**src/rtl/lm70_spi_responder.sv**
```systemverilog
// LM70 temperature-sensor SPI responder: serialises a programmable temperature frame on MISO.
// Optional auto-ramp of the temperature is built when LM70_RESP_RAMP_EN is defined.
module lm70_spi_responder #(
  parameter int FRAME_BITS = 16,
  parameter int MIN_BITS   = 8,
  parameter int RESET_TEMP = 25,
  parameter int RAMP_MIN   = -8,
  parameter int RAMP_MAX   = 99
) (
  input  logic       clk,
  input  logic       rst_n,
  input  logic       cs_n,
  input  logic       sck,
  output logic       miso,
  output logic       miso_oe,
  input  logic [7:0] temp_in,
  input  logic       temp_valid,
  output logic       temp_ready,
  input  logic       ramp_mode,
  output logic       frame_done,
  output logic       frame_short,
  output logic       busy
);

  typedef enum logic {IDLE, SHIFT} state_t;

  localparam int             FB    = FRAME_BITS;
  localparam int             PAD   = FRAME_BITS - 16;
  localparam logic [7:0]     RST_T = 8'(RESET_TEMP);
  localparam logic [4:0]     MIN_C = 5'(MIN_BITS);

  state_t          state;
  logic [1:0]      cs_s;
  logic [1:0]      sck_s;
  logic            cs_p;
  logic            sck_p;
  logic [FB-1:0]   shift_reg;
  logic [4:0]      bit_cnt;
  logic [7:0]      temp_cur;
  logic [7:0]      temp_hold;
  logic            pending;

  logic            cs_fall;
  logic            cs_rise;
  logic            sck_rise;
  logic            sck_fall;
  logic            take;
  logic [7:0]      temp_src;
  logic [15:0]     frame16;
  logic [FB-1:0]   frame_load;

  assign cs_fall  = cs_p & ~cs_s[1];
  assign cs_rise  = ~cs_p & cs_s[1];
  assign sck_rise = ~sck_p & sck_s[1];
  assign sck_fall = sck_p & ~sck_s[1];

  assign temp_ready = ~pending;
  assign take       = temp_valid & ~pending;

  // A value still pending at CS fall is the one that goes out in this frame.
  assign temp_src   = pending ? temp_hold : temp_cur;
  assign frame16    = {temp_src[7], temp_src, 2'b00, 3'b111, 2'b00};
  assign frame_load = FB'(frame16) << PAD;

  always_ff @(posedge clk or negedge rst_n) begin
    if (!rst_n) begin
      cs_s  <= 2'b11;
      cs_p  <= 1'b1;
      sck_s <= 2'b00;
      sck_p <= 1'b0;
    end else begin
      cs_s  <= {cs_s[0], cs_n};
      cs_p  <= cs_s[1];
      sck_s <= {sck_s[0], sck};
      sck_p <= sck_s[1];
    end
  end

`ifdef LM70_RESP_RAMP_EN
  localparam logic [7:0] RMIN = 8'(RAMP_MIN);
  localparam logic [7:0] RMAX = 8'(RAMP_MAX);
  logic [7:0] temp_next;
  assign temp_next = (temp_cur == RMAX) ? RMIN : temp_cur + 8'd1;
`else
  logic unused_ramp;
  assign unused_ramp = ^{ramp_mode, 8'(RAMP_MIN), 8'(RAMP_MAX)};
`endif

  always_ff @(posedge clk or negedge rst_n) begin
    if (!rst_n) begin
      state       <= IDLE;
      miso        <= 1'b0;
      miso_oe     <= 1'b0;
      busy        <= 1'b0;
      frame_done  <= 1'b0;
      frame_short <= 1'b0;
      shift_reg   <= '0;
      bit_cnt     <= '0;
      temp_cur    <= RST_T;
      temp_hold   <= RST_T;
      pending     <= 1'b0;
    end else begin
      frame_done  <= 1'b0;
      frame_short <= 1'b0;
      if (take) begin
        temp_hold <= temp_in;
        pending   <= 1'b1;
      end
      unique case (state)
        IDLE: begin
          miso    <= 1'b0;
          miso_oe <= 1'b0;
          busy    <= 1'b0;
          if (pending) begin
            temp_cur <= temp_hold;
            pending  <= 1'b0;
          end
          if (cs_fall) begin
            shift_reg <= frame_load;
            bit_cnt   <= '0;
            state     <= SHIFT;
            miso      <= frame_load[FB-1];
            miso_oe   <= 1'b1;
            busy      <= 1'b1;
          end
        end
        SHIFT: begin
          if (cs_rise) begin
            state   <= IDLE;
            miso    <= 1'b0;
            miso_oe <= 1'b0;
            busy    <= 1'b0;
            if (bit_cnt >= MIN_C) begin
              frame_done <= 1'b1;
`ifdef LM70_RESP_RAMP_EN
              if (ramp_mode && !pending)
                temp_cur <= temp_next;
`endif
            end else begin
              frame_short <= 1'b1;
            end
          end else if (sck_rise) begin
            if (bit_cnt != 5'd31)
              bit_cnt <= bit_cnt + 5'd1;
          end else if (sck_fall) begin
            shift_reg <= shift_reg << 1;
            miso      <= shift_reg[FB-2];
          end
        end
        default: state <= IDLE;
      endcase
    end
  end

endmodule

```
**config.mk**
```make
export PLATFORM = asap7
export DESIGN_NAME = lm70_spi_responder
export DESIGN_NICKNAME = d
export VERILOG_FILES = /design/src/rtl/lm70_spi_responder.sv
export SDC_FILE = /design/constraint.sdc
export NUM_CORES = 1
export LEC_CHECK = 0
export BUFFER_PORTS_ARGS = -buffer_cell BUFx2_ASAP7_75t_R
export CAP_MARGIN = 20
export CORE_MARGIN = 0.5
export CORE_UTILIZATION = 55
export CORNER = WC
export CTS_CLUSTER_SIZE = 40
export DETAILED_ROUTE_END_ITERATION = 6
export PLACE_DENSITY = 0.88
export SYNTH_ARGS = -nofsm -noshare
export SYNTH_HDL_FRONTEND = slang
export SYNTH_SLANG_ARGS = --single-unit
```
**constraint.sdc**
```tcl
# times in ps, capacitances in fF
create_clock -name clk -period 390 [get_ports clk]
set_input_delay 39 -clock clk [delete_from_list [all_inputs] [get_ports clk]]
set_output_delay 39 -clock clk [all_outputs]
set_load 10 [all_outputs]
```
Word-level counts from Yosys, hierarchy flattened
Cells that the tools add are included.
{"block": "word_totals", "reg_bits": 48}
{"block": "classes", "n_addsub": 1, "order_cmp": 1, "n_eq_ne": 10, "muxes": 30, "bitwise_logic": 11, "reduce_logical": 3}
{"cell": "$mux W15", "count": 4}
{"cell": "$pmux W15 S2", "count": 1}
{"cell": "$mux W5", "count": 4}
{"cell": "$mux W1", "count": 16}
{"cell": "$pmux W5 S2", "count": 1}
{"cell": "$mux W8", "count": 1}
{"cell": "$ne A2 B1 Y1 const B", "count": 4}
{"cell": "$reduce_and A4 Y1", "count": 2}
{"cell": "$ne A2 B2 Y1 const B", "count": 3}
{"cell": "$not A1 Y1", "count": 6}
{"cell": "$pmux W1 S2", "count": 3}
{"cell": "$add A5 B1 Y5 const B", "count": 1}
{"cell": "$and A1 B1 Y1", "count": 5}
{"cell": "$ge A5 B4 Y1 const B", "count": 1}
{"cell": "$ne A5 B5 Y1 const B", "count": 1}
{"cell": "$ne A3 B1 Y1 const B", "count": 1}
{"cell": "$ne A3 B3 Y1 const B", "count": 1}
{"cell": "$reduce_and A2 Y1", "count": 1}

Depth between registers and ports, before layout
Gate-level depths: netlist of run 1.
{"block": "depth", "depth_word": 6, "depth_mapped": 6, "depth_no_buf": 4}

Worst setup path before layout of run 1
OpenSTA, ideal clock, no wires.
{"block": "synth_timing", "path_kind": "register to register", "start": "register pending", "end": "register shift_reg[13]", "t_arrival_ps": 366.2, "required_time_ps": 353.5, "slack_ps": -12.7, "path_stages_with_launch": 6, "path_buffers": 1, "cell_sequence": "DFFASRHQNx1 BUFx2 AND2x2 AO21x1 AO21x1 AOI21x1"}
{"block": "synth_via", "elab_chain_len": 3}
{"item": "from (decl)", "line": "41", "rtl": "logic pending;"}
{"item": "from (signal assigned)", "line": "101", "rtl": "pending <= 1'b0;"}
{"item": "from (signal assigned)", "line": "107", "rtl": "pending <= 1'b1;"}
{"item": "from (signal assigned)", "line": "116", "rtl": "pending <= 1'b0;"}
{"item": "$mux W8"}
{"item": "$mux W15", "line": "118", "rtl": "if (cs_fall) begin"}
{"item": "$pmux W15 S2", "line": "109", "rtl": "unique case (state)"}
{"item": "to (signal assigned)", "line": "119", "rtl": "shift_reg <= frame_load;"}
{"item": "to (signal assigned)", "line": "146", "rtl": "shift_reg <= shift_reg << 1;"}
{"item": "to (decl)", "line": "37", "rtl": "logic [FB-1:0] shift_reg;"}
Every way passes these cells. The select of a mux whose other input is x is not followed.
A chain may end at the register's enable or synchronous reset.

Worst setup path in the final report of run 1
{"block": "layout_timing", "start": "register pending", "end": "output temp_ready"}
{"block": "layout_via", "elab_chain_len": 1}
{"item": "$not A1 Y1", "line": "57", "rtl": "assign temp_ready = ~pending;"}
{"item": "to (decl)", "line": "18", "rtl": "output logic temp_ready,"}
Every way passes these cells.

==> parameters.txt, run 1 <==
Parameter                              Value

Timing
  Worst-case setup margin in the final layout ... 18.6 ps
  Max_slew headroom ... 32.5%
  Number of endpoints failing setup at the final stage ... 0
  Skew final ... 10.1 ps
  RSZ-0062 raised after global routing ... false
  Slew at the pin closest to its max-slew limit ... 216 ps
  Maximum clock rate ... 2690 MHz
  Final period utilization ... 95.2%
  Min Tclk post-route ... 371 ps
  Fin Setup TNS ... 0 ps
  Final hold violation count ... 0
  Max Transition Viols Final ... 0

Power
  Post-layout power ... 304 uW
  Fraction of power consumed by sequential logic ... 47.8%
  Switching power summed over all nets ... 104 uW
  Internal ... 200 uW
  Clock power frac ... 18.5%
  Sw Share ... 34.2%
  VDD IR max ... 2.20 mV
  Leakage ... 361 nW
  Total power divided by cell area ... 7600 mW/mm^2
  Relative contribution of combinational cells to total power ... 33.7%

Yosys
  Number of distinct library cell variants in the gate-level netlist after synthesis ... 32
  Cell count after synthesis ... 212
  Seq cells post-synth ... 46
  Count of yosys warnings during synthesis ... 1
  Area of the mapped netlist ... 33.1 sq um
  Mean area per synthesized cell ... 0.156 sq um
  Sequential cell area fraction in the yosys report ... 52.6%

Floorplanning
  Core Rows ... 28
  I/O pin total ... 20
  Die Ht ... 8.76 um
  Core area ... 58.4 sq um
  Die Outline Area ... 76.8 sq um
  Horiz. Die Dim ... 8.76 um
  Initial Utilization ... 56.8%

Setup path
  Cell-by-cell trace of the critical path ... BUFx2, BUFx3
  Worst endpoint data arrival time ... 332 ps
  Critical setup path kind ... flop to primary output
  Largest fanout on the critical path ... 15
  Flop2flop setup slack ... 32 ps
  Maximum cell stage delay along the critical path ... 107 ps
  Endpoint class of the critical path ... primary output
  Crit path launch type ... flop
  Endpoint required time on the critical path ... 351 ps
  Slowest stage cell on the critical path ... DFFASRHQNx1_ASAP7_75t_R

Drt
  Via count ... 2210
  Initial drt markers ... 67
  First-pass DRT Iterations ... 3
  Average wire per cell in the routed design ... 1.43 um
  Final antenna-violating net count ... 0
  Routed wire length ... 514 um
  DRC violation count after routing ... 0
  Detail-routed via count per cell ... 6.14

Cells and area
  Area taken by flip-flops and latches ... 17.4 sq um
  Fraction of the core area covered by cells at the end of the flow ... 68.6%
  Largest register FFs ... 13
  Most frequent standard cell in the layout excluding fill and tap cells ... BUFx2_ASAP7_75t_R
  Number of filler cells placed in the layout ... 292
  Total area of multi-input combinational cells ... 13.1 sq um
  Final Net Count ... 317
  Final cell area excluding filler cells ... 40.0 sq um
  Most frequent cells in the layout ... BUFx2_ASAP7_75t_R (56), DFFASRHQNx1_ASAP7_75t_R (46), TIEHIx1_ASAP7_75t_R (46)
  Layout overhead on the synthesized area ... 20.8%
  Antenna diode count ... 0
  Share of final-layout standard cells stronger than drive strength 1 ... 35.5%

Run status
  Result of the run ... completed

CTS
  Clock transition at path regs ... 68 ps
  Clock sinks ... 46
  Latest clock arrival within the worst-skew pair ... 85 ps
  Clock buffer count from CTS ... 5
  TritonCTS clock tree ... built
  CTS Root Buffer Type ... BUFx2_ASAP7_75t_R
  H-tree depth ... 2
  Buffer depth of the longest clock path ... 2

Min path
  Hold/Removal Path Class ... input port to async pin

Placed design
  Worst slack at placement ... 24.3 ps
  Routability-driven placement congestion ratio ... 0.571
  # port buffers ... 18
  Placed inst area ... 37.4 sq um
  DP Wirelength ... 361 um

GRT
  Wire length of the first global-routing pass ... 872 um
  Number of global-route vias before repair ... 2003
  Overall track demand over capacity in global routing ... 8.79%
  Remaining global-route overflow ... 0
  Maximum number of pins on one net before global-route repair ... 31

Job
  Max cap viols ... 0
## cells in the mapped netlist (all sizes together)
master	count	area share (%)
MAJ	1	0.40
OR2	1	0.26
AOI22	1	0.44
BUF	16	5.0
INV	21	3.0
TIEHI	1	0.13
AO21	21	5.6
OA21	10	3.1
OR4	9	2.8
OA211	9	3.2
AOI21	14	4.9
AO211	1	0.70
OR3	2	0.53
AOI211	1	0.53
OR5	1	0.35
NAND2	13	3.6
DFFASRHQN	46	53
AND4	1	0.31
OAI21	12	4.2
AND5	1	0.35
NOR2	3	0.79
AND3	13	3.6
AND2	14	3.7
## critical path, delay by kind of cell, from the launching register on
family	cells	cell delay, ps
flip-flops	1	107
buffers and inverters	2	137
## power groups by stage
stage	Clock, mW	Combinational [mW]	Sequential, mW
2_1_floorplan	0	0.0880	0.148
3_3_place_gp	0	0.0967	0.147
3_5_place_dp	0	0.0981	0.148
4_1_cts	0.0565	0.102	0.145
5_1_grt	0.0594	0.107	0.147
6_report	0.0564	0.102	0.145
## routing by layer
metal	routed length [um]	share of wire (%)	track usage [%]
M2	196	38	20.2
M3	275	54	18.2
M4	33	6.4	2.04
M5	9	1.8	2.64
M6	0	0	0
M7	0	0	0
## logic make-up (layout without fill, tap and decap cells)
group / Yosys count / count (layout) / synth area share (%)
AO/OA/AOI/OAI: 69 / 69 / 22.7
adder cells (fa/ha/maj): 1 / 1 / 0.396
buffers and inverters: 37 / 84 / 7.96
flip-flops: 46 / 46 / 52.6
other: 1 / 46 / 0.132
AND/OR/NAND/NOR: 58 / 58 / 16.2
## timing repair
item                                    in CTS  in global routing
hold buffers                                22                  1
setup buffers                                0                  2
resized for setup                            0                  1
endpoints found under the setup margin       0                  3
hold endpoints to repair                    30                  1
## layout make-up
| type | count | share of cell area (%) |
|---|---|---|
| sequential | 46 | 43.6 |
| multi-input combinational | 128 | 32.7 |
| timing repair buffer | 55 | 10.3 |
| tie | 46 | 5.03 |
| tap | 56 | 4.08 |
| inverter | 21 | 2.48 |
| clock buffer | 6 | 1.35 |
| clock inverter | 2 | 0.510 |
## stage by stage
step                      hold WS [ps]  std cells
after CTS                        0.201        357
after detailed placement          45.9        327
after floorplan                  -3.84        257
final                             1.80        360
after global routing              5.13        360
after global placement            45.8        327
## path summary, 6_finish.rpt
| path | depth (start not counted) | end | startpoint |
|---|---|---|---|
| setup / recovery | 2 | temp_ready | pending$_DFF_PN0_ |
| hold / removal | 2 | temp_cur[1]$_DFFE_PN0N_ | rst_n |
| setup reg to reg | 5 | shift_reg[5]$_DFFE_PN0P_ | cs_s[1]$_DFF_PN1_ |
| hold reg to reg | 1 | cs_s[1]$_DFF_PN1_ | cs_s[0]$_DFF_PN1_ |
| max in group asynchronous | 3 | shift_reg[8]$_DFFE_PN0P_ | rst_n |
| min in group clk | 3 | pending$_DFF_PN0_ | temp_valid |
Power figures use the tool's default switching activity.
==> run 2: changes to the inputs <==
--- a/config.mk
+++ b/config.mk
@@ -12,6 +12,7 @@
 export CORNER = WC
 export CTS_CLUSTER_SIZE = 40
 export DETAILED_ROUTE_END_ITERATION = 6
+export MAX_ROUTING_LAYER = M5
 export PLACE_DENSITY = 0.88
 export SYNTH_ARGS = -nofsm -noshare
 export SYNTH_HDL_FRONTEND = slang
==> run 2 against run 1 <==
  * Die area unchanged
  * Sequential power barely moved
  * Register-to-register slack got worse by 8 ps
  * Utilization grew 0.27 points
  * Fmax down 0.69%
  * Critical path depth stayed put
  * Clock-buffer cell count unchanged
  * Total power increased by 0.80%
  * Cell area increased by 0.40%
  * Sequential share of layout area decreased by 0.17 points
  * Flip-flop and latch count unchanged
  * Global-route usage increased by 2.7 points
  * Critical endpoint unchanged
  * Largest cell class unchanged
  * Largest power group unchanged
==> parameters.txt, run 2 (synthesized netlist as in run 1, its figures left out) <==
Parameter                              Value

Run status
  Result of the run ... completed (unchanged)

Setup path
  Launching point of the worst reg2reg path ... cs_s[1]$_DFF_PN1_ (unchanged)
  Worst R2R Path Depth ... 5 (unchanged)
  Endpoint required time on the critical path ... 351 ps (about the same)
  Flop2flop setup slack ... 24 ps (was 32 ps)
  Largest fanout on the critical path ... 15 (unchanged)
  Critical path capture point ... temp_ready (unchanged)
  Launch point of the worst path ... pending$_DFF_PN0_ (unchanged)
  Reg2Reg Capture Point ... shift_reg[2]$_DFFE_PN0P_ (was shift_reg[5]$_DFFE_PN0P_)
  Endpoint class of the critical path ... primary output (unchanged)
  Crit path launch type ... flop (unchanged)
  Slowest stage cell on the critical path ... DFFASRHQNx1_ASAP7_75t_R (unchanged)
  Cell-by-cell trace of the critical path ... BUFx2, BUFx3 (unchanged)
  Maximum cell stage delay along the critical path ... 108 ps (was 107 ps)
  Critical setup path kind ... flop to primary output (unchanged)
  Worst endpoint data arrival time ... 335 ps (was 332 ps)

Timing
  RSZ-0062 raised after global routing ... false (unchanged)
  Max Transition Viols Final ... 0 (unchanged)
  Max_slew headroom ... 32.5% (about the same)
  Min Tclk post-route ... 374 ps (was 371 ps)
  Final hold violation count ... 0 (unchanged)
  Maximum clock rate ... 2670 MHz (was 2690 MHz)
  Worst-case setup margin in the final layout ... 16.0 ps (was 18.6 ps)
  Number of endpoints failing setup at the final stage ... 0 (unchanged)
  Skew final ... 10.3 ps (was 10.1 ps)
  Fin Setup TNS ... 0 ps (unchanged)
  Slew at the pin closest to its max-slew limit ... 216 ps (about the same)
  Final period utilization ... 95.9% (was 95.2%)

Floorplanning
  Die Outline Area ... 76.8 sq um (unchanged)
  Die Ht ... 8.76 um (unchanged)
  Core Rows ... 28 (unchanged)
  I/O pin total ... 20 (unchanged)
  Horiz. Die Dim ... 8.76 um (unchanged)
  Initial Utilization ... 56.8% (unchanged)
  Core area ... 58.4 sq um (unchanged)

GRT
  Remaining global-route overflow ... 0 (unchanged)
  M3 track demand over resource in global routing ... 18.1% (was 18.2%)
  Wire length of the first global-routing pass ... 868 um (was 872 um)
  Overall track demand over capacity in global routing ... 11.5% (was 8.79%)
  M4 capacity usage during global routing ... 1.83% (was 2.04%)
  Number of global-route vias before repair ... 1991 (was 2003)
  Most used routing layer in global routing ... M2 (unchanged)
  Routing usage on M2 ... 20.2% (about the same)
  Maximum number of pins on one net before global-route repair ... 31 (unchanged)

Placed design
  Placed Cells incl. Taps ... 327 (unchanged)
  # port buffers ... 18 (unchanged)
  Worst slack at placement ... 24.9 ps (was 24.3 ps)
  Routability-driven placement congestion ratio ... 0.580 (was 0.571)
  DP Wirelength ... 367 um (was 361 um)

Power
  Total power divided by cell area ... 7630 mW/mm^2 (was 7600 mW/mm^2)
  Leakage ... 363 nW (was 361 nW)
  Internal ... 202 uW (was 200 uW)
  Clock power frac ... 18.9% (was 18.5%)
  Fraction of power consumed by sequential logic ... 47.5% (was 47.8%)
  Relative contribution of combinational cells to total power ... 33.6% (was 33.7%)
  Switching power summed over all nets ... 105 uW (was 104 uW)
  Post-layout power ... 307 uW (was 304 uW)
  Sw Share ... 34.1% (was 34.2%)
  VDD IR max ... 1.98 mV (was 2.20 mV)

Cells and area
  Total area of multi-input combinational cells ... 13.1 sq um (unchanged)
  Most frequent standard cell in the layout excluding fill and tap cells ... BUFx2_ASAP7_75t_R (unchanged)
  Cell Count, Final, Fillers Out ... 362 (was 360)
  Share of final-layout standard cells stronger than drive strength 1 ... 35.9% (was 35.5%)
  Area taken by flip-flops and latches ... 17.4 sq um (unchanged)
  Number of filler cells placed in the layout ... 274 (was 292)
  Final Net Count ... 319 (was 317)
  Layout overhead on the synthesized area ... 21.3% (was 20.8%)
  Most frequent cells in the layout ... BUFx2_ASAP7_75t_R (58), DFFASRHQNx1_ASAP7_75t_R (46), TIEHIx1_ASAP7_75t_R (46) (was BUFx2_ASAP7_75t_R (56), DFFASRHQNx1_ASAP7_75t_R (46), TIEHIx1_ASAP7_75t_R (46))
  Antenna diode count ... 0 (unchanged)
  Fraction of the core area covered by cells at the end of the flow ... 68.8% (was 68.6%)
  Largest register FFs ... 13 (unchanged)

Min path
  Hold/Removal Path Class ... input port to async pin (unchanged)

CTS
  Clock transition at path regs ... 68 ps (about the same)
  Clock buffer count from CTS ... 5 (unchanged)
  Latest clock arrival within the worst-skew pair ... 86 ps (was 85 ps)
  CTS Root Buffer Type ... BUFx2_ASAP7_75t_R (unchanged)
  TritonCTS clock tree ... built (unchanged)
  Buffer depth of the longest clock path ... 2 (unchanged)
  Clock sinks ... 46 (unchanged)
  H-tree depth ... 2 (unchanged)

Drt
  Detail-routed via count per cell ... 6.12 (was 6.14)
  First-pass DRT Iterations ... 3 (unchanged)
  Via count ... 2216 (was 2210)
  DRC violation count after routing ... 0 (unchanged)
  Routed wire length ... 522 um (was 514 um)
  Average wire per cell in the routed design ... 1.44 um (was 1.43 um)
  Final antenna-violating net count ... 0 (unchanged)
  Initial drt markers ... 49 (was 67)

Job
  Max cap viols ... 0 (unchanged)
## run 2: layout make-up
| type | instances | area share [%] |
|---|---|---|
| flip-flops and latches | 46 | 43.4 |
| multi-input cells | 128 | 32.5 |
| repair buffers | 57 | 10.6 |
| tie cells | 46 | 5.01 |
| well taps | 56 | 4.06 |
| inverters | 21 | 2.47 |
| clock buffers | 6 | 1.42 |
| clock inverters | 2 | 0.472 |
## run 2: how the worst min path moves through the flow
stage | start | endpoint | slack (ps) | cells after the start
after floorplan | rst_n | cs_p$_DFF_PN1_ | -4 | 0
after global placement | sck | sck_s[0]$_DFF_PN0_ | 46 | 1
after detailed placement | cs_n | cs_s[0]$_DFF_PN1_ | 46 | 1
after CTS | temp_in[0] | temp_hold[0]$_DFFE_PN1P_ | 0.4 | 3
after global routing | rst_n | temp_cur[6]$_DFFE_PN0N_ | 4 | 2
final | rst_n | temp_hold[6]$_DFFE_PN0P_ | 4 | 2
## run 2: power groups by stage
stage / Combinational [mW] / Clock (mW) / Sequential (mW)
after detailed placement: 0.0986 / 0 / 0.148
final: 0.103 / 0.0580 / 0.145
after CTS: 0.101 / 0.0582 / 0.145
after global routing: 0.108 / 0.0614 / 0.147
after floorplan: 0.0880 / 0 / 0.148
after global placement: 0.0966 / 0 / 0.148
## run 2: metrics by stage
step | area (sq um) | hold slack, ps
after floorplan | 35.3 | -3.84
after global placement | 37.4 | 45.8
after detailed placement | 37.4 | 46.3
after CTS | 39.5 | 0.413
after global routing | 40.2 | 4.19
final | 40.2 | 4.15
## run 2: per-layer routing
layer / share of wire (%) / wire length (um)
M2: 35 / 184
M3: 54 / 284
M4: 7.7 / 40
M5: 2.5 / 13
M6: 0 / 0
M7: 0 / 0
## run 2: what timing repair did
| item | 4_1_cts | 5_1_grt |
|---|---|---|
| endpoints found under the setup margin | 0 | 2 |
| resized for setup | 0 | 1 |
| setup buffers | 0 | 4 |
| endpoints found under the hold margin | 30 | 5 |
| hold buffers | 18 | 5 |
## run 2: critical path: cells and delay by family, from the launching register on
family,cells,cell delay (ps)
flip-flops,1,108
buffers and inverters,2,138
